**src/rtl/precision_pkg.sv**
```systemverilog
// Shared definitions for the precision library: sqrt/rebuild FSM states and
// the legality rule for a square-root remainder.
package precision_pkg;

    typedef enum logic [1:0] {
        IDLE = 2'd0,
        BUSY = 2'd1,
        DONE = 2'd2
    } sq_state_t;

    // Widest root the helper handles; narrower roots are zero-extended by callers.
    localparam int SQ_MAX_ROOT_W = 32;

    // A remainder m is legal for root r when m <= 2*r, i.e. r*r + m < (r+1)^2.
    function automatic logic sqrt_rem_legal(input logic [SQ_MAX_ROOT_W-1:0] root,
                                            input logic [SQ_MAX_ROOT_W:0]   rem);
        return rem <= {root, 1'b0};
    endfunction

endpackage

```
**src/rtl/integer_square_rebuild_shift_add_step.sv**
```systemverilog
// One shift-and-add multiplication step: conditionally add the multiplicand,
// then move to the next multiplier bit.
module shift_add_step #(
    parameter int WIDTH = 32
) (
    input  logic [WIDTH:0]       i_acc,
    input  logic [WIDTH-1:0]     i_mcand,
    input  logic [WIDTH/2-1:0]   i_mplier,
    output logic [WIDTH:0]       o_acc,
    output logic [WIDTH-1:0]     o_mcand,
    output logic [WIDTH/2-1:0]   o_mplier
);

    always_comb begin
        o_acc    = i_mplier[0] ? (i_acc + {1'b0, i_mcand}) : i_acc;
        o_mcand  = i_mcand << 1;
        o_mplier = i_mplier >> 1;
    end

endmodule

```
**src/rtl/integer_square_rebuild.sv**
```systemverilog
// Rebuilds a radicand a = r*r + m from a square root and its remainder using a
// bit-serial shift-and-add multiplier, one root bit per cycle.
module integer_square_rebuild
    import precision_pkg::*;
#(
    parameter int WIDTH = 32
) (
    input  logic               clk,
    input  logic               rstn,
    input  logic               in_valid,
    output logic               in_ready,
    input  logic [WIDTH/2-1:0] in_root,
    input  logic [WIDTH/2:0]   in_rem,
    output logic               out_valid,
    input  logic               out_ready,
    output logic [WIDTH-1:0]   out_a,
    output logic               out_err,
    output sq_state_t          o_dbg_state
);

    localparam int HW = WIDTH / 2;
    localparam int CW = $clog2(HW);

    // Handshake: a transfer happens on any rising edge where valid && ready;
    // in_ready is high only in IDLE, out_valid only in DONE, both registered.
    sq_state_t          r_state;
    sq_state_t          w_state_nxt;
    logic [WIDTH:0]     r_acc;
    logic [WIDTH-1:0]   r_mcand;
    logic [HW-1:0]      r_mplier;
    logic [CW-1:0]      r_cnt;
    logic               r_err_rem;

    logic               w_accept;
    logic               w_last;
    logic [WIDTH:0]     w_acc_nxt;
    logic [WIDTH-1:0]   w_mcand_nxt;
    logic [HW-1:0]      w_mplier_nxt;

    assign w_accept = in_valid && (r_state == IDLE);
    assign w_last   = (r_cnt == CW'(HW - 1));

    always_ff @(posedge clk) begin
        if (!rstn) r_state <= IDLE;
        else       r_state <= w_state_nxt;
    end

    always_comb begin
        w_state_nxt = r_state;
        case (r_state)
            IDLE:    if (in_valid)  w_state_nxt = BUSY;
            BUSY:    if (w_last)    w_state_nxt = DONE;
            DONE:    if (out_ready) w_state_nxt = IDLE;
            default:                w_state_nxt = IDLE;
        endcase
    end

    shift_add_step #(.WIDTH(WIDTH)) u_step (
        .i_acc    (r_acc),
        .i_mcand  (r_mcand),
        .i_mplier (r_mplier),
        .o_acc    (w_acc_nxt),
        .o_mcand  (w_mcand_nxt),
        .o_mplier (w_mplier_nxt)
    );

    // The remainder is preloaded into the accumulator, so the product lands on top of it.
    always_ff @(posedge clk) begin
        if (!rstn) begin
            r_acc     <= '0;
            r_mcand   <= '0;
            r_mplier  <= '0;
            r_cnt     <= '0;
            r_err_rem <= 1'b0;
        end else if (w_accept) begin
            r_acc     <= (WIDTH + 1)'(in_rem);
            r_mcand   <= WIDTH'(in_root);
            r_mplier  <= in_root;
            r_cnt     <= '0;
            r_err_rem <= !sqrt_rem_legal(SQ_MAX_ROOT_W'(in_root), (SQ_MAX_ROOT_W + 1)'(in_rem));
        end else if (r_state == BUSY) begin
            r_acc     <= w_acc_nxt;
            r_mcand   <= w_mcand_nxt;
            r_mplier  <= w_mplier_nxt;
            r_cnt     <= r_cnt + 1'b1;
        end
    end

    assign in_ready    = (r_state == IDLE);
    assign out_valid   = (r_state == DONE);
    assign out_a       = out_valid ? r_acc[WIDTH-1:0] : '0;
    assign out_err     = out_valid & (r_err_rem | r_acc[WIDTH]);
    assign o_dbg_state = r_state;

endmodule
```
**config.mk**
```make
export PLATFORM = ihp-sg13g2
export DESIGN_NAME = integer_square_rebuild
export DESIGN_NICKNAME = d
export VERILOG_FILES = /design/src/rtl/precision_pkg.sv /design/src/rtl/integer_square_rebuild_shift_add_step.sv /design/src/rtl/integer_square_rebuild.sv
export SDC_FILE = /design/constraint.sdc
export NUM_CORES = 1
export LEC_CHECK = 0
export ABC_AREA = 0
export BUFFER_PORTS_ARGS = -buffer_cell sg13g2_buf_2
export CAP_MARGIN = 5
export CELL_PAD_IN_SITES_DETAIL_PLACEMENT = 1
export CELL_PAD_IN_SITES_GLOBAL_PLACEMENT = 2
export CORE_MARGIN = 24
export CORE_UTILIZATION = 38
export CTS_CLUSTER_SIZE = 4
export DETAILED_ROUTE_END_ITERATION = 16
export PLACE_DENSITY_LB_ADDON = 0.3
export SKIP_CTS_REPAIR_TIMING = 1
export SKIP_LAST_GASP = 1
export SYNTH_ARGS = -nofsm -noshare
export SYNTH_HDL_FRONTEND = slang
export SYNTH_SLANG_ARGS = --single-unit
```
**constraint.sdc**
```tcl
create_clock -name clk -period 3.1 [get_ports clk]
set_input_delay 0.155 -clock clk [delete_from_list [all_inputs] [get_ports clk]]
set_output_delay 0.155 -clock clk [all_outputs]
set_load 0.03 [all_outputs]
```
**ihp-sg13g2_excerpts/config.mk**
```make
# Excerpt of ihp-sg13g2/config.mk
# The design's config.mk overrides what is set with ?=.
export DONT_USE_CELLS += \
sg13g2_lgcp_1 \
sg13g2_sighold \
sg13g2_slgcp_1 \
sg13g2_dfrbp_2
export CORE_MARGIN ?= 17.5
export PLACE_DENSITY ?= 0.65
export MIN_ROUTING_LAYER    ?= Metal2
export MAX_ROUTING_LAYER    ?= Metal5
```
**ihp-sg13g2_excerpts/tech.lef**
```lef
# Excerpt of ihp-sg13g2/lef/sg13g2_tech.lef
LAYER Metal1
  TYPE ROUTING ;
  DIRECTION HORIZONTAL ;
  PITCH 0.42 ;
  WIDTH 0.16 ;
END Metal1
LAYER Metal2
  TYPE ROUTING ;
  DIRECTION VERTICAL ;
  PITCH 0.48 ;
  WIDTH 0.20 ;
END Metal2
LAYER Metal3
  TYPE ROUTING ;
  DIRECTION HORIZONTAL ;
  PITCH 0.42 ;
  WIDTH 0.20 ;
END Metal3
LAYER Metal4
  TYPE ROUTING ;
  DIRECTION VERTICAL ;
  PITCH 0.48 ;
  WIDTH 0.20 ;
END Metal4
LAYER Metal5
  TYPE ROUTING ;
  DIRECTION HORIZONTAL ;
  PITCH 0.42 ;
  WIDTH 0.20 ;
END Metal5
# Excerpt of ihp-sg13g2/lef/sg13g2_stdcell.lef
SITE CoreSite
  CLASS CORE ;
  SIZE 0.48 BY 3.78 ;
END CoreSite
```
**ihp-sg13g2_excerpts/setRC.tcl**
```tcl
# Excerpt of ihp-sg13g2/setRC.tcl
# Resistance in kohm and capacitance in pF, per um of wire. Final timing uses extracted values instead.
set_layer_rc -layer Metal2 -resistance 2.53519E-03 -capacitance 1.69121E-04
set_layer_rc -layer Metal3 -resistance 1.54329E-03 -capacitance 1.82832E-04
set_layer_rc -layer Metal4 -resistance 6.31424E-04 -capacitance 1.66454E-04
set_layer_rc -layer Metal5 -resistance 6.84051E-04 -capacitance 8.57431E-05
set_wire_rc -signal -resistance 2.07259E-03 -capacitance 1.73072E-04
set_wire_rc -clock -resistance 2.48603E-03 -capacitance 1.44812E-04
```
**ihp-sg13g2_excerpts/cells.lib**
```liberty
/* Parts of the Liberty data used for synthesis and timing (excerpt, values as in the source). It
   holds, for a selection of cell families, the type with the most total area after synthesis of the
   first run. It also covers part of the worst setup path after synthesis of the first run. Some of
   that path's arcs have their delay table, with only the index points near the path's slews and
   loads. Of an arc's conditions, only those that set its delay on the path are kept. The other
   tables are samples, cut to their first index points. Other cells, attributes and tables are
   omitted. */
/* ihp-sg13g2/lib/sg13g2_stdcell_typ_1p20V_25C.lib */
library (sg13g2_stdcell_typ_1p20V_25C) {
  delay_model : table_lookup;
  capacitive_load_unit (1,pf);
  leakage_power_unit : "1pW";
  time_unit : "1ns";
  voltage_unit : "1V";
  input_threshold_pct_fall : 50;
  input_threshold_pct_rise : 50;
  nom_temperature : 25;
  nom_voltage : 1.2;
  output_threshold_pct_fall : 50;
  output_threshold_pct_rise : 50;
  slew_lower_threshold_pct_fall : 20;
  slew_lower_threshold_pct_rise : 20;
  slew_upper_threshold_pct_fall : 80;
  slew_upper_threshold_pct_rise : 80;
  operating_conditions (sg13g2_stdcell_typ_1p20V_25C) {
    process : 1;
    temperature : 25;
    voltage : 1.2;
  }
  lu_table_template (TIMING_DELAY_7x7ds1) {
    variable_1 : input_net_transition;
    variable_2 : total_output_net_capacitance;
  }
  power_lut_template (passive_POWER_7x1ds1) {
    variable_1 : input_transition_time;
  }
  cell (sg13g2_a221oi_1) {
    area : 14.5152;
    cell_leakage_power : 157.856;
    pin (Y) {
      direction : "output";
      function : "!((A1*A2)+(B1*B2)+C1)";
      timing () {
        related_pin : "B1";
        timing_sense : negative_unate;
        timing_type : combinational;
        when : "(A1 * !A2 * B2 * !C1)";
        cell_rise (TIMING_DELAY_7x7ds1) {
          index_1 ("0.0186, 0.0966");
          index_2 ("0.001, 0.0234, 0.039");
          values ( \
            "0.0954356, 0.296232, 0.433787", \
            "0.122105, 0.32595, 0.464102" \
          );
        }
      }
    }
    pin (A1) {
      direction : "input";
      capacitance : 0.00296655;
    }
    pin (A2) {
      direction : "input";
      capacitance : 0.00300247;
    }
    pin (B1) {
      direction : "input";
      capacitance : 0.00292453;
    }
    pin (B2) {
      direction : "input";
      capacitance : 0.00302059;
    }
    pin (C1) {
      direction : "input";
      capacitance : 0.0028559;
    }
  }
  cell (sg13g2_and2_1) {
    area : 9.072;
    cell_leakage_power : 137.61;
    pin (X) {
      direction : "output";
      function : "(A*B)";
    }
    pin (A) {
      direction : "input";
      capacitance : 0.00254256;
    }
    pin (B) {
      direction : "input";
      capacitance : 0.00253612;
    }
  }
  cell (sg13g2_and4_1) {
    area : 14.5152;
    pin (X) {
      direction : "output";
      function : "(A*B*C*D)";
      timing () {
        related_pin : "B";
        timing_sense : positive_unate;
        timing_type : combinational;
        cell_rise (TIMING_DELAY_7x7ds1) {
          index_1 ("0.0186, 0.0966");
          index_2 ("0.001, 0.0234, 0.039");
          values ( \
            "0.127583, 0.210797, 0.255763", \
            "0.157046, 0.240545, 0.285983" \
          );
        }
      }
    }
    pin (A) {
      direction : "input";
      capacitance : 0.00236977;
    }
    pin (B) {
      direction : "input";
      capacitance : 0.00249579;
    }
    pin (C) {
      direction : "input";
      capacitance : 0.00249119;
    }
    pin (D) {
      direction : "input";
      capacitance : 0.00249915;
    }
  }
  cell (sg13g2_buf_16) {
    area : 45.36;
    pin (X) {
      direction : "output";
      function : "A";
      timing () {
        related_pin : "A";
        timing_sense : positive_unate;
        timing_type : combinational;
        cell_fall (TIMING_DELAY_7x7ds1) {
          index_1 ("0.0186, 0.0966");
          index_2 ("0.001, 0.3744");
          values ( \
            "0.0631229, 0.12956", \
            "0.100157, 0.167888" \
          );
        }
      }
    }
    pin (A) {
      direction : "input";
      capacitance : 0.0170499;
    }
  }
  cell (sg13g2_dfrbpq_1) {
    area : 48.9888;
    cell_leakage_power : 510.516;
    pin (Q) {
      direction : "output";
      function : "IQ";
      timing () {
        related_pin : "CLK";
        timing_sense : non_unate;
        timing_type : rising_edge;
        cell_fall (TIMING_DELAY_7x7ds1) {
          index_1 ("0.0186, 0.0966");
          index_2 ("0.001, 0.0234");
          values ( \
            "0.154285, 0.209118", \
            "0.191894, 0.246853" \
          );
        }
      }
    }
    pin (CLK) {
      direction : "input";
      capacitance : 0.00276968;
      internal_power () {
        rise_power (passive_POWER_7x1ds1) {
          index_1 ("0.0186, 0.0966");
          values ( \
            "0.0110468, 0.0106605" \
          );
        }
      }
    }
    pin (D) {
      direction : "input";
      capacitance : 0.00141962;
    }
    pin (RESET_B) {
      direction : "input";
      capacitance : 0.00508666;
    }
    ff (IQ,IQN) {
      clear : "RESET_B'";
      clocked_on : "CLK";
      next_state : "D";
    }
  }
  cell (sg13g2_nor2_1) {
    area : 7.2576;
    cell_leakage_power : 82.9235;
    pin (Y) {
      direction : "output";
      function : "!(A+B)";
    }
    pin (A) {
      direction : "input";
      capacitance : 0.00304068;
    }
    pin (B) {
      direction : "input";
      capacitance : 0.00291906;
    }
  }
  cell (sg13g2_nor3_1) {
    area : 9.072;
    pin (Y) {
      direction : "output";
      function : "!(A+B+C)";
      timing () {
        related_pin : "B";
        timing_sense : negative_unate;
        timing_type : combinational;
        cell_fall (TIMING_DELAY_7x7ds1) {
          index_1 ("0.174, 0.3294, 0.6408");
          index_2 ("0.001, 0.0234");
          values ( \
            "0.071386, 0.158705", \
            "0.0924749, 0.211859", \
            "0.12004, 0.28928" \
          );
        }
      }
    }
    pin (A) {
      direction : "input";
      capacitance : 0.00301098;
    }
    pin (B) {
      direction : "input";
      capacitance : 0.00302226;
    }
    pin (C) {
      direction : "input";
      capacitance : 0.00289876;
    }
  }
  cell (sg13g2_o21ai_1) {
    area : 9.072;
    pin (Y) {
      direction : "output";
      function : "!((A1+A2)*B1)";
      timing () {
        related_pin : "B1";
        timing_sense : negative_unate;
        timing_type : combinational;
        when : "(!A1 * A2)";
        cell_fall (TIMING_DELAY_7x7ds1) {
          index_1 ("0.0186, 0.0966");
          index_2 ("0.001, 0.0234, 0.039");
          values ( \
            "0.0305325, 0.125421, 0.189685", \
            "0.0513187, 0.164905, 0.230136" \
          );
        }
      }
    }
    pin (A1) {
      direction : "input";
      capacitance : 0.00337155;
    }
    pin (A2) {
      direction : "input";
      capacitance : 0.0033406;
    }
    pin (B1) {
      direction : "input";
      capacitance : 0.00320963;
    }
  }
  cell (sg13g2_xnor2_1) {
    area : 14.5152;
    cell_leakage_power : 194.767;
    pin (Y) {
      direction : "output";
      function : "!(A^B)";
    }
    pin (A) {
      direction : "input";
      capacitance : 0.00562179;
    }
    pin (B) {
      direction : "input";
      capacitance : 0.00508831;
    }
  }
}
```
* After elaboration in Yosys (flattened, before gate mapping)
Index checks and enable logic that the tools add are counted.
** Operators by class
- Magnitude comparators :: 1
- Equality and inequality tests :: 6
- Reductions and logical operators :: 9
- Mux-type cells :: 12
- Bitwise operators :: 3
- $add $sub $neg :: 2
** Operators with widths (number)
- 2-to-1 mux 16 bit :: 4
- 2-to-1 mux 17 bit :: 3
- adder 33 x 32 -> 33 bit :: 1
- 2-to-1 mux 32 bit :: 1
- <= comparator 17 bit :: 1
- 2-to-1 mux 2 bit :: 3
- case mux 2 bit (3 select lines) :: 1
- adder 4 x 1 -> 4 bit, second input constant :: 1
- == test 4 bit, second input constant :: 1
- inequality test 2 bit, second input constant :: 2
- AND reduction 2 bit :: 2
- nonzero test 2 bit :: 2
- AND reduction 3 bit :: 1
- == test 2 x 1 -> 1 bit, second input constant :: 1
- == test 2 bit, second input constant :: 1
- logical NOT 2 bit :: 1
- inequality test 2 x 1 -> 1 bit, second input constant :: 1
- OR reduction 2 bit :: 1
- bitwise AND 1 bit :: 1
- logical AND 1 bit :: 1
- logical NOT 1 bit :: 1
- NOT 1 bit :: 1
- bitwise OR 1 bit :: 1
** Storage, ports and cells
- Bits of input ports :: 37
- Register bits after elaboration :: 88
- Output and inout port bits :: 37

* Longest topological paths before layout
Gate-level depths: netlist of the first run.
- Depth after elaboration :: 4
- Mapped depth :: 14

* Hierarchy
A second synthesis of the first run with hierarchy kept.
** Unflattened totals
- Cells, all modules :: 898
- Area, all modules :: 12160.9 um^2
** Modules (own cells, without submodules)
- integer_square_rebuild :: cells each 488, sequential area each 4311.0 um^2, instances 1, area each 8031.7 um^2
- shift_add_step :: cells each 410, sequential area each 0.0 um^2, instances 1, area each 4129.2 um^2

* Worst setup path after synthesis of the first run
No wires, ideal clock.
- Path kind :: flip-flop to flip-flop
- Start point :: reg r_acc[7]
- End point :: reg r_acc[32]
- Setup slack :: 0.969 ns
- Stages on the path, launching flop included :: 15
- Arrival time :: 2.009 ns
- Library setup time :: 0.122 ns
- Path through :: dfrbpq_1 -> buf_16 -> a22oi_1 -> or3_2 -> and4_1 -> o21ai_1 -> a221oi_1 -> buf_4 -> o21ai_1 -> a221oi_1 -> o21ai_1 -> a221oi_1 -> nor3_1 -> o21ai_1 -> mux2_1
** Between the ends
- Longest elaborated chain between the ends :: 1
** RTL lines
- start, declared :: RTL line integer_square_rebuild.sv:28 : logic [WIDTH:0] r_acc;
- start signal, assigned :: RTL line integer_square_rebuild.sv:76 : r_acc <= (WIDTH + 1)'(in_rem);
- start signal, assigned :: RTL line integer_square_rebuild.sv:82 : r_acc <= w_acc_nxt;
- adder 33 x 32 -> 33 bit :: RTL line integer_square_rebuild_shift_add_step.sv:15 : o_acc = i_mplier[0] ? (i_acc + {1'b0, i_mcand}) : i_acc;
No other way between the ends.
A chain may end at the register's enable or synchronous reset.

* Final worst setup path of the first run
- Start point :: reg r_mcand[9]
- End point :: reg r_acc[32]
** Between the ends
- Longest elaborated chain between the ends :: 1
** RTL lines
- start, declared :: RTL line integer_square_rebuild.sv:29 : logic [WIDTH-1:0] r_mcand;
- start signal, assigned :: RTL line integer_square_rebuild.sv:77 : r_mcand <= WIDTH'(in_root);
- start signal, assigned :: RTL line integer_square_rebuild.sv:83 : r_mcand <= w_mcand_nxt;
- adder 33 x 32 -> 33 bit :: RTL line integer_square_rebuild_shift_add_step.sv:15
No other way between the ends.

* The excerpt's cells in the synthesized netlist of the first run
** Instances and area
- dfrbpq_1 :: number 88, area 4311.0 um^2
- nor2_1 :: number 118, area 856.4 um^2
- a221oi_1 :: number 52, area 754.8 um^2
- xnor2_1 :: number 44, area 638.7 um^2
- and2_1 :: number 68, area 616.9 um^2
- o21ai_1 :: number 60, area 544.3 um^2
- nor3_1 :: number 16, area 145.2 um^2
- buf_16 :: number 2, area 90.7 um^2
- and4_1 :: number 2, area 29.0 um^2
- other types (27) :: number 375, area 3468.4 um^2
- total :: number 825, area 11455.4 um^2

* Worst setup path after synthesis of the first run, arc by arc
No wires, ideal clock.
** Start of the path
- Path kind :: flip-flop to flip-flop
- Clock arrival at the launching flip-flop :: 0.0000 ns
** Arc by arc
- dfrbpq_1 :: arc CLK -> Q, edge in and out rise -> fall, input slew 0.0000 ns, fanout 1, output load 0.0168 pF, cell delay 0.1839 ns
- buf_16 :: arc A -> X, edge in and out fall -> fall, input slew 0.0597 ns, fanout 9, output load 0.0285 pF, cell delay 0.0876 ns
- a22oi_1 :: arc A2 -> Y, edge in and out fall -> rise, input slew 0.0227 ns, fanout 2, output load 0.0051 pF, cell delay 0.0871 ns
- or3_2 :: arc B -> X, edge in and out rise -> rise, input slew 0.0832 ns, fanout 1, output load 0.0025 pF, cell delay 0.1093 ns
- and4_1 :: arc B -> X, edge in and out rise -> rise, input slew 0.0231 ns, fanout 1, output load 0.0033 pF, cell delay 0.1378 ns
- o21ai_1 :: arc B1 -> Y, edge in and out rise -> fall, input slew 0.0401 ns, fanout 4, output load 0.0139 pF, cell delay 0.0939 ns
- a221oi_1 :: arc A1 -> Y, edge in and out fall -> rise, input slew 0.1019 ns, fanout 1, output load 0.0039 pF, cell delay 0.1624 ns
- buf_4 :: arc A -> X, edge in and out rise -> rise, input slew 0.1197 ns, fanout 8, output load 0.0267 pF, cell delay 0.1429 ns
- o21ai_1 :: arc B1 -> Y, edge in and out rise -> fall, input slew 0.0473 ns, fanout 4, output load 0.0117 pF, cell delay 0.0869 ns
- a221oi_1 :: arc B1 -> Y, edge in and out fall -> rise, input slew 0.0918 ns, fanout 4, output load 0.0130 pF, cell delay 0.2291 ns
- o21ai_1 :: arc A1 -> Y, edge in and out rise -> fall, input slew 0.2291 ns, fanout 3, output load 0.0088 pF, cell delay 0.1416 ns
- a221oi_1 :: arc B1 -> Y, edge in and out fall -> rise, input slew 0.0942 ns, fanout 3, output load 0.0090 pF, cell delay 0.1944 ns
- nor3_1 :: arc B -> Y, edge in and out rise -> fall, input slew 0.1819 ns, fanout 1, output load 0.0032 pF, cell delay 0.0810 ns
- o21ai_1 :: arc A2 -> Y, edge in and out fall -> rise, input slew 0.0526 ns, fanout 1, output load 0.0051 pF, cell delay 0.1007 ns
- mux2_1 :: arc S -> X, edge in and out rise -> fall, input slew 0.0909 ns, fanout 1, output load 0.0014 pF, cell delay 0.1708 ns
** End of the path
- Arrival time :: 2.0093 ns
- Data required time :: 2.9784 ns
- Setup slack :: 0.9691 ns

==> results_dict.tcl, run 1 <==
set metrics [dict create \
    layout_commonest_cell "nor2_1" \
    dp_hpwl_um 20800 \
    fmax_mhz 370 \
    slowest_stage "a221oi_1" \
    htree_num_levels 4 \
    fin_area_sq_mm 0.0131 \
    rsz0062_at_grt "no" \
    tns_ps 0 \
    avgSynthCellArea_sq_um 13.9 \
    vias 5676 \
    grt_pass1_wl_um 40200 \
    syn_inst 825 \
    seq_area_sq_mm 0.00431 \
    utilization_pct 44.3 \
    end_kind "flop" \
    arrival_ps 2890 \
    die_area_sq_mm 0.0491 \
    chipHeight_um 222 \
    multiInputGateArea_sq_mm 0.00610 \
    cts_made_buffers 17 \
    holdWs_ps 57.4 \
    coreArea_sq_mm 0.0295 \
    startpoint_type "flop" \
    placed_area_sq_mm 0.0123 \
    wl_per_cell_um 26.6 \
    path_class "reg2reg" \
    cts_sinks 88 \
    clock_latency_ps 300 \
    hold_viol 0 \
    antenna_left 0 \
    grt_max_degree 17 \
    clk_root_buffer_cell "buf_8" \
    final-max-slew-violation-count 0 \
    tap_cells 0 \
    area_delta_synth_final_pct 13.9 \
    boundaryPins 74 \
    cts_tree "done" \
    gr-total-overflow 0 \
    cp_data_required_time_ps 3280 \
    path_common_cell "o21ai_1" \
    min_period_over_period_pct 87.3 \
    pre_cts_ws_ps 411 \
    status "finished with violations" \
    fp-row-count 45 \
    maxSlewHeadroom_pct 82.3 \
    setup_viol 0 \
    initial_utilization_pct 38.9 \
    die_w_um 222 \
    cp_max_fo 6 \
    diodes 0 \
    violations "fanout limit" \
    final_cells 976 \
    yosysSeqAreaShare_pct 37.6 \
    drtIter0Drc 228 \
    drc 0 \
    path_cells "buf_1, o21ai_1, or3_1, and4_1, o21ai_1, a221oi_1, o21ai_1, a221oi_1, o21ai_1, a221oi_1, nor3_1, o21ai_1, mux2_1" \
    critPathBufInv 1 \
    clockBufferDepth 2 \
    place_congestion 0.473 \
    syn_area_sq_mm 0.0115 \
    fin_ws_ps 394 \
    first_global_vias 6068 \
    antenna_found_initial 0 \
    p_total_mw 3.04 \
    vias_per_cell 5.82 \
    cellLeakagePower_nw 984 \
    cts.clk_slew.worst_paths_ps 30 \
    drive_gt1_share_pct 10.1 \
    fill_cells 2164 \
    drv_fanout 1 \
    drt-pass1-iter-count 4 \
    tightest_slew_ps 443 \
    fin_skew_ps 5.73 \
    drt-total-wl_um 26000 \
    cap_violations 0 \
    ir_drop_uv 4240 \
    hp-class "in2reg" \
    power.density_mw_per_mm2 233 \
    yosysUniqueCellTypes 36 \
    ys_ff_latch 88 \
    layout_common_cells "nor2_1 (118), dfrbpq_1 (88), tiehi (88)" \
    nets 1007 \
    slowest_delay_ps 400 \
    min_period_ps 2710 \
    ys_warn_count 1 \
    track_usage_pct 7.13 \
    placed_cells 951 \
    io_buffer_count 73 \
    path_delay_family "compound AO/OA/AOI/OAI gates" \
]
[routing by layer]
layer | wire (um) | up-vias | global-route usage (%)
Metal1 | - | 3072 | -
Metal2 | 14100 | 2563 | 17.3
Metal3 | 11700 | 41 | 11.8
Metal4 | 231 | 0 | 0.00902
Metal5 | 0 | - | 0
[area by class of cell]
| cell class | count | share of cell area [%] |
|---|---|---|
| Timing Repair Buffer | 122 | 7.80 |
| Tie cell | 88 | 4.89 |
| Clock inverter | 8 | 0.334 |
| Clock buffer | 17 | 5.74 |
| Sequential cell | 88 | 33.0 |
| Inverter | 34 | 1.45 |
| Multi-Input combinational cell | 619 | 46.8 |
[synth_stat cells]
library cell	count	area (sq um)
nor2_2	2	21.8
or3_1	6	76.2
or2_1	6	54.4
a21o_1	10	127
buf_8	3	70.8
tiehi	1	7.26
buf_1	57	414
inv_2	2	14.5
a21oi_1	55	499
nand2b_1	9	81.6
a21oi_2	2	29.0
nand2_1	84	610
buf_16	2	90.7
xnor2_1	44	639
mux2_1	4	72.6
dfrbpq_1	88	4310
nor4_2	1	21.8
nand3b_1	3	38.1
nor2b_1	10	90.7
a221oi_1	52	755
o21ai_1	60	544
nand4_1	8	87.1
or3_2	1	14.5
and2_1	68	617
nor4_1	6	65.3
buf_4	15	218
inv_1	32	174
xor2_1	18	261
nand3_1	8	72.6
and2_2	1	10.9
nor2_1	118	856
nor3_1	16	145
and3_1	6	76.2
a22oi_1	19	206
buf_2	6	54.4
and4_1	2	29.0
[sequential cells by signal, indices dropped and copies added (netlist names)]
signal	count
r_acc	33
r_mcand	32
r_mplier	16
r_cnt	4
o_dbg_state	2
r_err_rem	1
[kinds of logic after synthesis]
kind of cell / synth area share (%)
other: 0.0634
AO/OA/AOI/OAI: 18.9
XOR/XNOR: 7.86
flip-flops: 37.6
multiplexers: 0.634
buffers and inverters: 9.04
AND/OR/NAND/NOR: 25.9
[final timing paths]
kind / startpoint / to / slack, ps / cells after the start
min: out_ready / o_dbg_state[1] / 60 / 3
max reg2reg: r_mcand[9] / r_acc[32] / 390 / 13
max: r_mcand[9] / r_acc[32] / 390 / 13
min reg2reg: r_mplier[15] / r_mplier[15] / 310 / 2
[where the power goes]
| part | internal [mW] | switching (mW) |
|---|---|---|
| sequential | 1.59 | 0.0378 |
| clock | 0.780 | 0.376 |
| combinational | 0.0897 | 0.160 |
[worst min-delay path: cells and delay by family]
family,cells,cell delay [ps]
buffers and inverters,1,50
and+or+nand+nor,1,60
AOI/OAI and AO/OA,1,50
No activity file was read; power rests on OpenSTA's default activity.
==> inputs of run 2 (changes only) <==
Settings changed: PLACE_DENSITY set to 0.78, PLACE_DENSITY_LB_ADDON 0.3 to not set.
==> run 2 against run 1 <==
  * The run still ends with fanout limit unresolved
  * Clock power hardly changed
  * Clock-buffer cell count stayed put
  * Sequential share of layout area hardly changed
  * Final cell count is 0.10% higher
  * Critical path depth stayed put
  * Hold slack better by 4.1 ps
  * Maximum frequency hardly changed
  * Clock skew is 1.6 ps lower
  * Via count is 3.4% higher
  * Total power is 0.27% higher
  * Final area hardly changed
  * Largest cell class unchanged
==> results_dict.tcl, run 2 (synthesis gave the netlist of run 1 again) <==
set metrics [dict create \
    grt_max_degree 17 \
    layout_commonest_cell "nor2_1" \
    htree_num_levels 4 \
    die_w_um 222 \
    status "finished with violations" \
    antenna_found_initial 0 \
    min_period_over_period_pct 87.3 \
    area_delta_synth_final_pct 14.0 \
    cellLeakagePower_nw 983 \
    maxSlewHeadroom_pct 82.0 \
    place_congestion 0.477 \
    wl_per_cell_um 28.0 \
    drt-pass1-iter-count 4 \
    fill_cells 2184 \
    rsz0062_at_grt "no" \
    cap_violations 0 \
    boundaryPins 74 \
    placed_area_sq_mm 0.0123 \
    placed_cells 952 \
    first_global_vias 6274 \
    violations "fanout limit" \
    vias 5869 \
    final-max-slew-violation-count 0 \
    ir_drop_uv 7290 \
    cp_max_fo 5 \
    antenna_left 0 \
    track_usage_pct 7.53 \
    diodes 0 \
    largest_register "r_acc" \
    clockBufferDepth 2 \
    setup_viol 0 \
    power.density_mw_per_mm2 233 \
    path_common_cell "o21ai_1" \
    coreArea_sq_mm 0.0295 \
    cts.clk_slew.worst_paths_ps 30 \
    slowest_stage "a221oi_1" \
    cp_data_required_time_ps 3280 \
    hold_viol 0 \
    dp_hpwl_um 21900 \
    tap_cells 0 \
    chipHeight_um 222 \
    drc 0 \
    fin_area_sq_mm 0.0131 \
    p_total_mw 3.05 \
    end_kind "flop" \
    hp-class "in2reg" \
    cts_sinks 88 \
    cts_tree "done" \
    initial_utilization_pct 38.9 \
    cts_made_buffers 17 \
    drive_gt1_share_pct 10.1 \
    layout_common_cells "nor2_1 (118), dfrbpq_1 (88), tiehi (88)" \
    path_cells "buf_1, o21ai_1, or3_2, and4_1, o21ai_1, a221oi_1, o21ai_1, a221oi_1, o21ai_1, a221oi_1, nor3_1, o21ai_1, mux2_1" \
    wl_metal2_um 15000 \
    arrival_ps 2890 \
    die_area_sq_mm 0.0491 \
    top_regs "r_acc x33, r_mcand x32, r_mplier x16" \
    io_buffer_count 73 \
    metal4_length_um 345 \
    gr-total-overflow 0 \
    startpoint_type "flop" \
    drv_fanout 1 \
    wl_metal3_um 12000 \
    drtIter0Drc 238 \
    fp-row-count 45 \
    largest_register_ffs 33 \
    min_period_ps 2710 \
    fin_skew_ps 4.14 \
    nets 1008 \
    pre_cts_ws_ps 424 \
    clock_latency_ps 300 \
    fmax_mhz 369 \
    drt-total-wl_um 27300 \
    clk_root_buffer_cell "buf_8" \
    tightest_slew_ps 452 \
    grt_pass1_wl_um 42500 \
    slowest_delay_ps 380 \
    tns_ps 0 \
    final_cells 977 \
    fin_ws_ps 393 \
    vias_per_cell 6.01 \
    path_class "reg2reg" \
]
## run 2: changes by cell type in the layout (fill, tap and decap cells not counted)
cell   previous run  this run
buf_1            49        50
## run 2: per-stage QoR
step                hold WS, ps  util (%)
finish                     61.5      44.3
detailed placement          298      41.6
CTS                        38.6      44.3
global route               38.1      44.3
floorplan                   284         -
global placement            298      41.6
## run 2: path summary, 6_finish.rpt
check | from | endpoint | slack (ps) | cells after the start
worst max-delay path | r_mcand[9] | r_acc[32] | 390 | 13
worst min-delay path | out_ready | o_dbg_state[1] | 60 | 3
worst max register to register | r_mcand[9] | r_acc[32] | 390 | 13
worst min register to register | r_mplier[15] | r_mplier[15] | 310 | 2
## run 2: layout make-up
class                      count  area [sq um]  area share, %
clock buffer                  17           749           5.74
clock inverter                 8          43.5          0.333
inverter                      34           189           1.45
multi-input combinational    619          6100           46.7
sequential                    88          4310           33.0
tie                           88           639           4.89
timing repair buffer         123          1030           7.85
## run 2: per-layer routing
metal | global-route usage (%) | vias up | part of all wire (%)
Metal1 | - | 3082 | -
Metal2 | 18.9 | 2718 | 55
Metal3 | 11.9 | 69 | 44
Metal4 | 0.0451 | 0 | 1.3
Metal5 | 0 | - | 0
## run 2: where the power goes
group	internal (mW)	total [mW]	switching, mW
logic	0.0899	0.253	0.163
registers	1.59	1.63	0.0403
clock network	0.780	1.16	0.379
total	2.46	3.05	0.582
## run 2: critical path, delay by kind of cell, from the launching register on
family          cells  cell delay [ps]
compound gates      8             1710
buf+inv             1              140
flops               1              220
simple gates        3              350
mux                 1              180
==> inputs of run 3 (changes only) <==
Clock period 3.1 ns to 2.94 ns, I/O delays scaled along.
==> run 3 against run 2 <==
  * The flow still finishes with violations (fanout limit)
  * Register-to-register slack worse by 110 ps
  * Sequential power up 6%
  * Wire length down 1.1%
  * Sequential cell count unchanged
  * Hold slack better by 6.0 ps
  * Clock-buffer cell count unchanged
  * Via count down 2.0%
  * Total power up 5.6%
  * Combinational power up 5%
  * Highest routed layer unchanged
==> results_dict.tcl, run 3 (synthesis gave the netlist of run 1 again) <==
set metrics [dict create \
    cp_max_fo 8 \
    chipHeight_um 222 \
    cellLeakagePower_nw 986 \
    power.density_mw_per_mm2 246 \
    cts_sinks 88 \
    fin_area_sq_mm 0.0131 \
    clockBufferDepth 2 \
    first_global_vias 6305 \
    placed_area_sq_mm 0.0123 \
    cts_tree "done" \
    arrival_ps 2830 \
    final-max-slew-violation-count 0 \
    fin_skew_ps 6.77 \
    slowest_delay_ps 380 \
    io_buffer_count 73 \
    violations "fanout limit" \
    boundaryPins 74 \
    vias 5751 \
    cap_violations 0 \
    nets 1009 \
    wl_per_cell_um 27.6 \
    cp_data_required_time_ps 3120 \
    top_regs "r_acc x33, r_mcand x32, r_mplier x16" \
    die_area_sq_mm 0.0491 \
    drt-pass1-iter-count 4 \
    largest_register_ffs 33 \
    min_period_ps 2650 \
    critPathBufInv 0 \
    end_kind "flop" \
    fmax_mhz 377 \
    vias_per_cell 5.88 \
    tightest_slew_ps 390 \
    tns_ps 0 \
    diodes 0 \
    setup_viol 0 \
    cts.clk_slew.worst_paths_ps 30 \
    startpoint_type "flop" \
    antenna_found_initial 0 \
    drt-total-wl_um 27000 \
    die_w_um 222 \
    layout_commonest_cell "nor2_1" \
    place_congestion 0.482 \
    drc 0 \
    initial_utilization_pct 38.9 \
    maxSlewHeadroom_pct 84.4 \
    fp-row-count 45 \
    min_period_over_period_pct 90.3 \
    tap_cells 0 \
    ir_drop_uv 2840 \
    holdWs_ps 67.4 \
    p_total_mw 3.22 \
    slowest_stage "a221oi_1" \
    gr-total-overflow 0 \
    coreArea_sq_mm 0.0295 \
    grt_max_degree 17 \
    layout_common_cells "nor2_1 (118), dfrbpq_1 (88), tiehi (88)" \
    track_usage_pct 7.42 \
    drtIter0Drc 232 \
    clk_root_buffer_cell "buf_8" \
    path_delay_family "compound AO/OA/AOI/OAI gates" \
    clock_latency_ps 300 \
    antenna_left 0 \
    drv_fanout 1 \
    area_delta_synth_final_pct 14.0 \
    fill_cells 2161 \
    hold_viol 0 \
    dp_hpwl_um 21800 \
    rsz0062_at_grt "no" \
    drive_gt1_share_pct 10.1 \
    largest_register "r_acc" \
    path_common_cell "o21ai_1" \
    path_cells "a22oi_1, or3_2, and4_1, o21ai_1, a221oi_1, o21ai_1, a221oi_1, o21ai_1, a221oi_1, nor3_1, o21ai_1, mux2_1" \
    cts_made_buffers 17 \
    grt_pass1_wl_um 42100 \
    path_class "reg2reg" \
    hp-class "in2reg" \
    htree_num_levels 4 \
    status "finished with violations" \
]
run 3: metal layers:
metal	routed length (um)	track usage (%)
Metal5	0	0
Metal4	285	0
Metal3	11900	12.0
Metal2	14800	18.4
run 3: final timing paths:
path                start              to  slack (ps)  cells after the start
min reg2reg  r_mplier[15]    r_mplier[15]         330                      2
min             out_ready  o_dbg_state[1]          70                      3
max            r_mcand[7]       r_acc[32]         290                     12
max reg2reg    r_mcand[7]       r_acc[32]         290                     12
run 3: tightest hold or removal path, stage by stage:
cell and delay (ps):
buf_2 50, nand2b_1 60, a21oi_1 60
run 3: report_power, final:
part | switching (mW) | internal (mW)
clock network | 0.406 | 0.822
registers | 0.0417 | 1.68
logic | 0.171 | 0.0950
total | 0.618 | 2.60
run 3: layout make-up:
| cell class | instances | area (sq um) | area share [%] |
|---|---|---|---|
| inverters | 34 | 189 | 1.44 |
| clock buffers | 17 | 749 | 5.74 |
| repair buffers | 124 | 1030 | 7.90 |
| tie cells | 88 | 639 | 4.89 |
| clock inverters | 8 | 43.5 | 0.333 |
| multi-input cells | 619 | 6100 | 46.7 |
| flip-flops and latches | 88 | 4310 | 33.0 |
run 3: through the flow:
| step | std cells | setup slack [ps] | util, % |
|---|---|---|---|
| final | 978 | 287 | 44.3 |
| after global routing | 978 | 51.1 | 44.3 |
| after CTS | 978 | 292 | 44.3 |
| after detailed placement | 953 | 331 | 41.6 |
| after global placement | 953 | 476 | 41.6 |
| after floorplan | 912 | 809 | - |
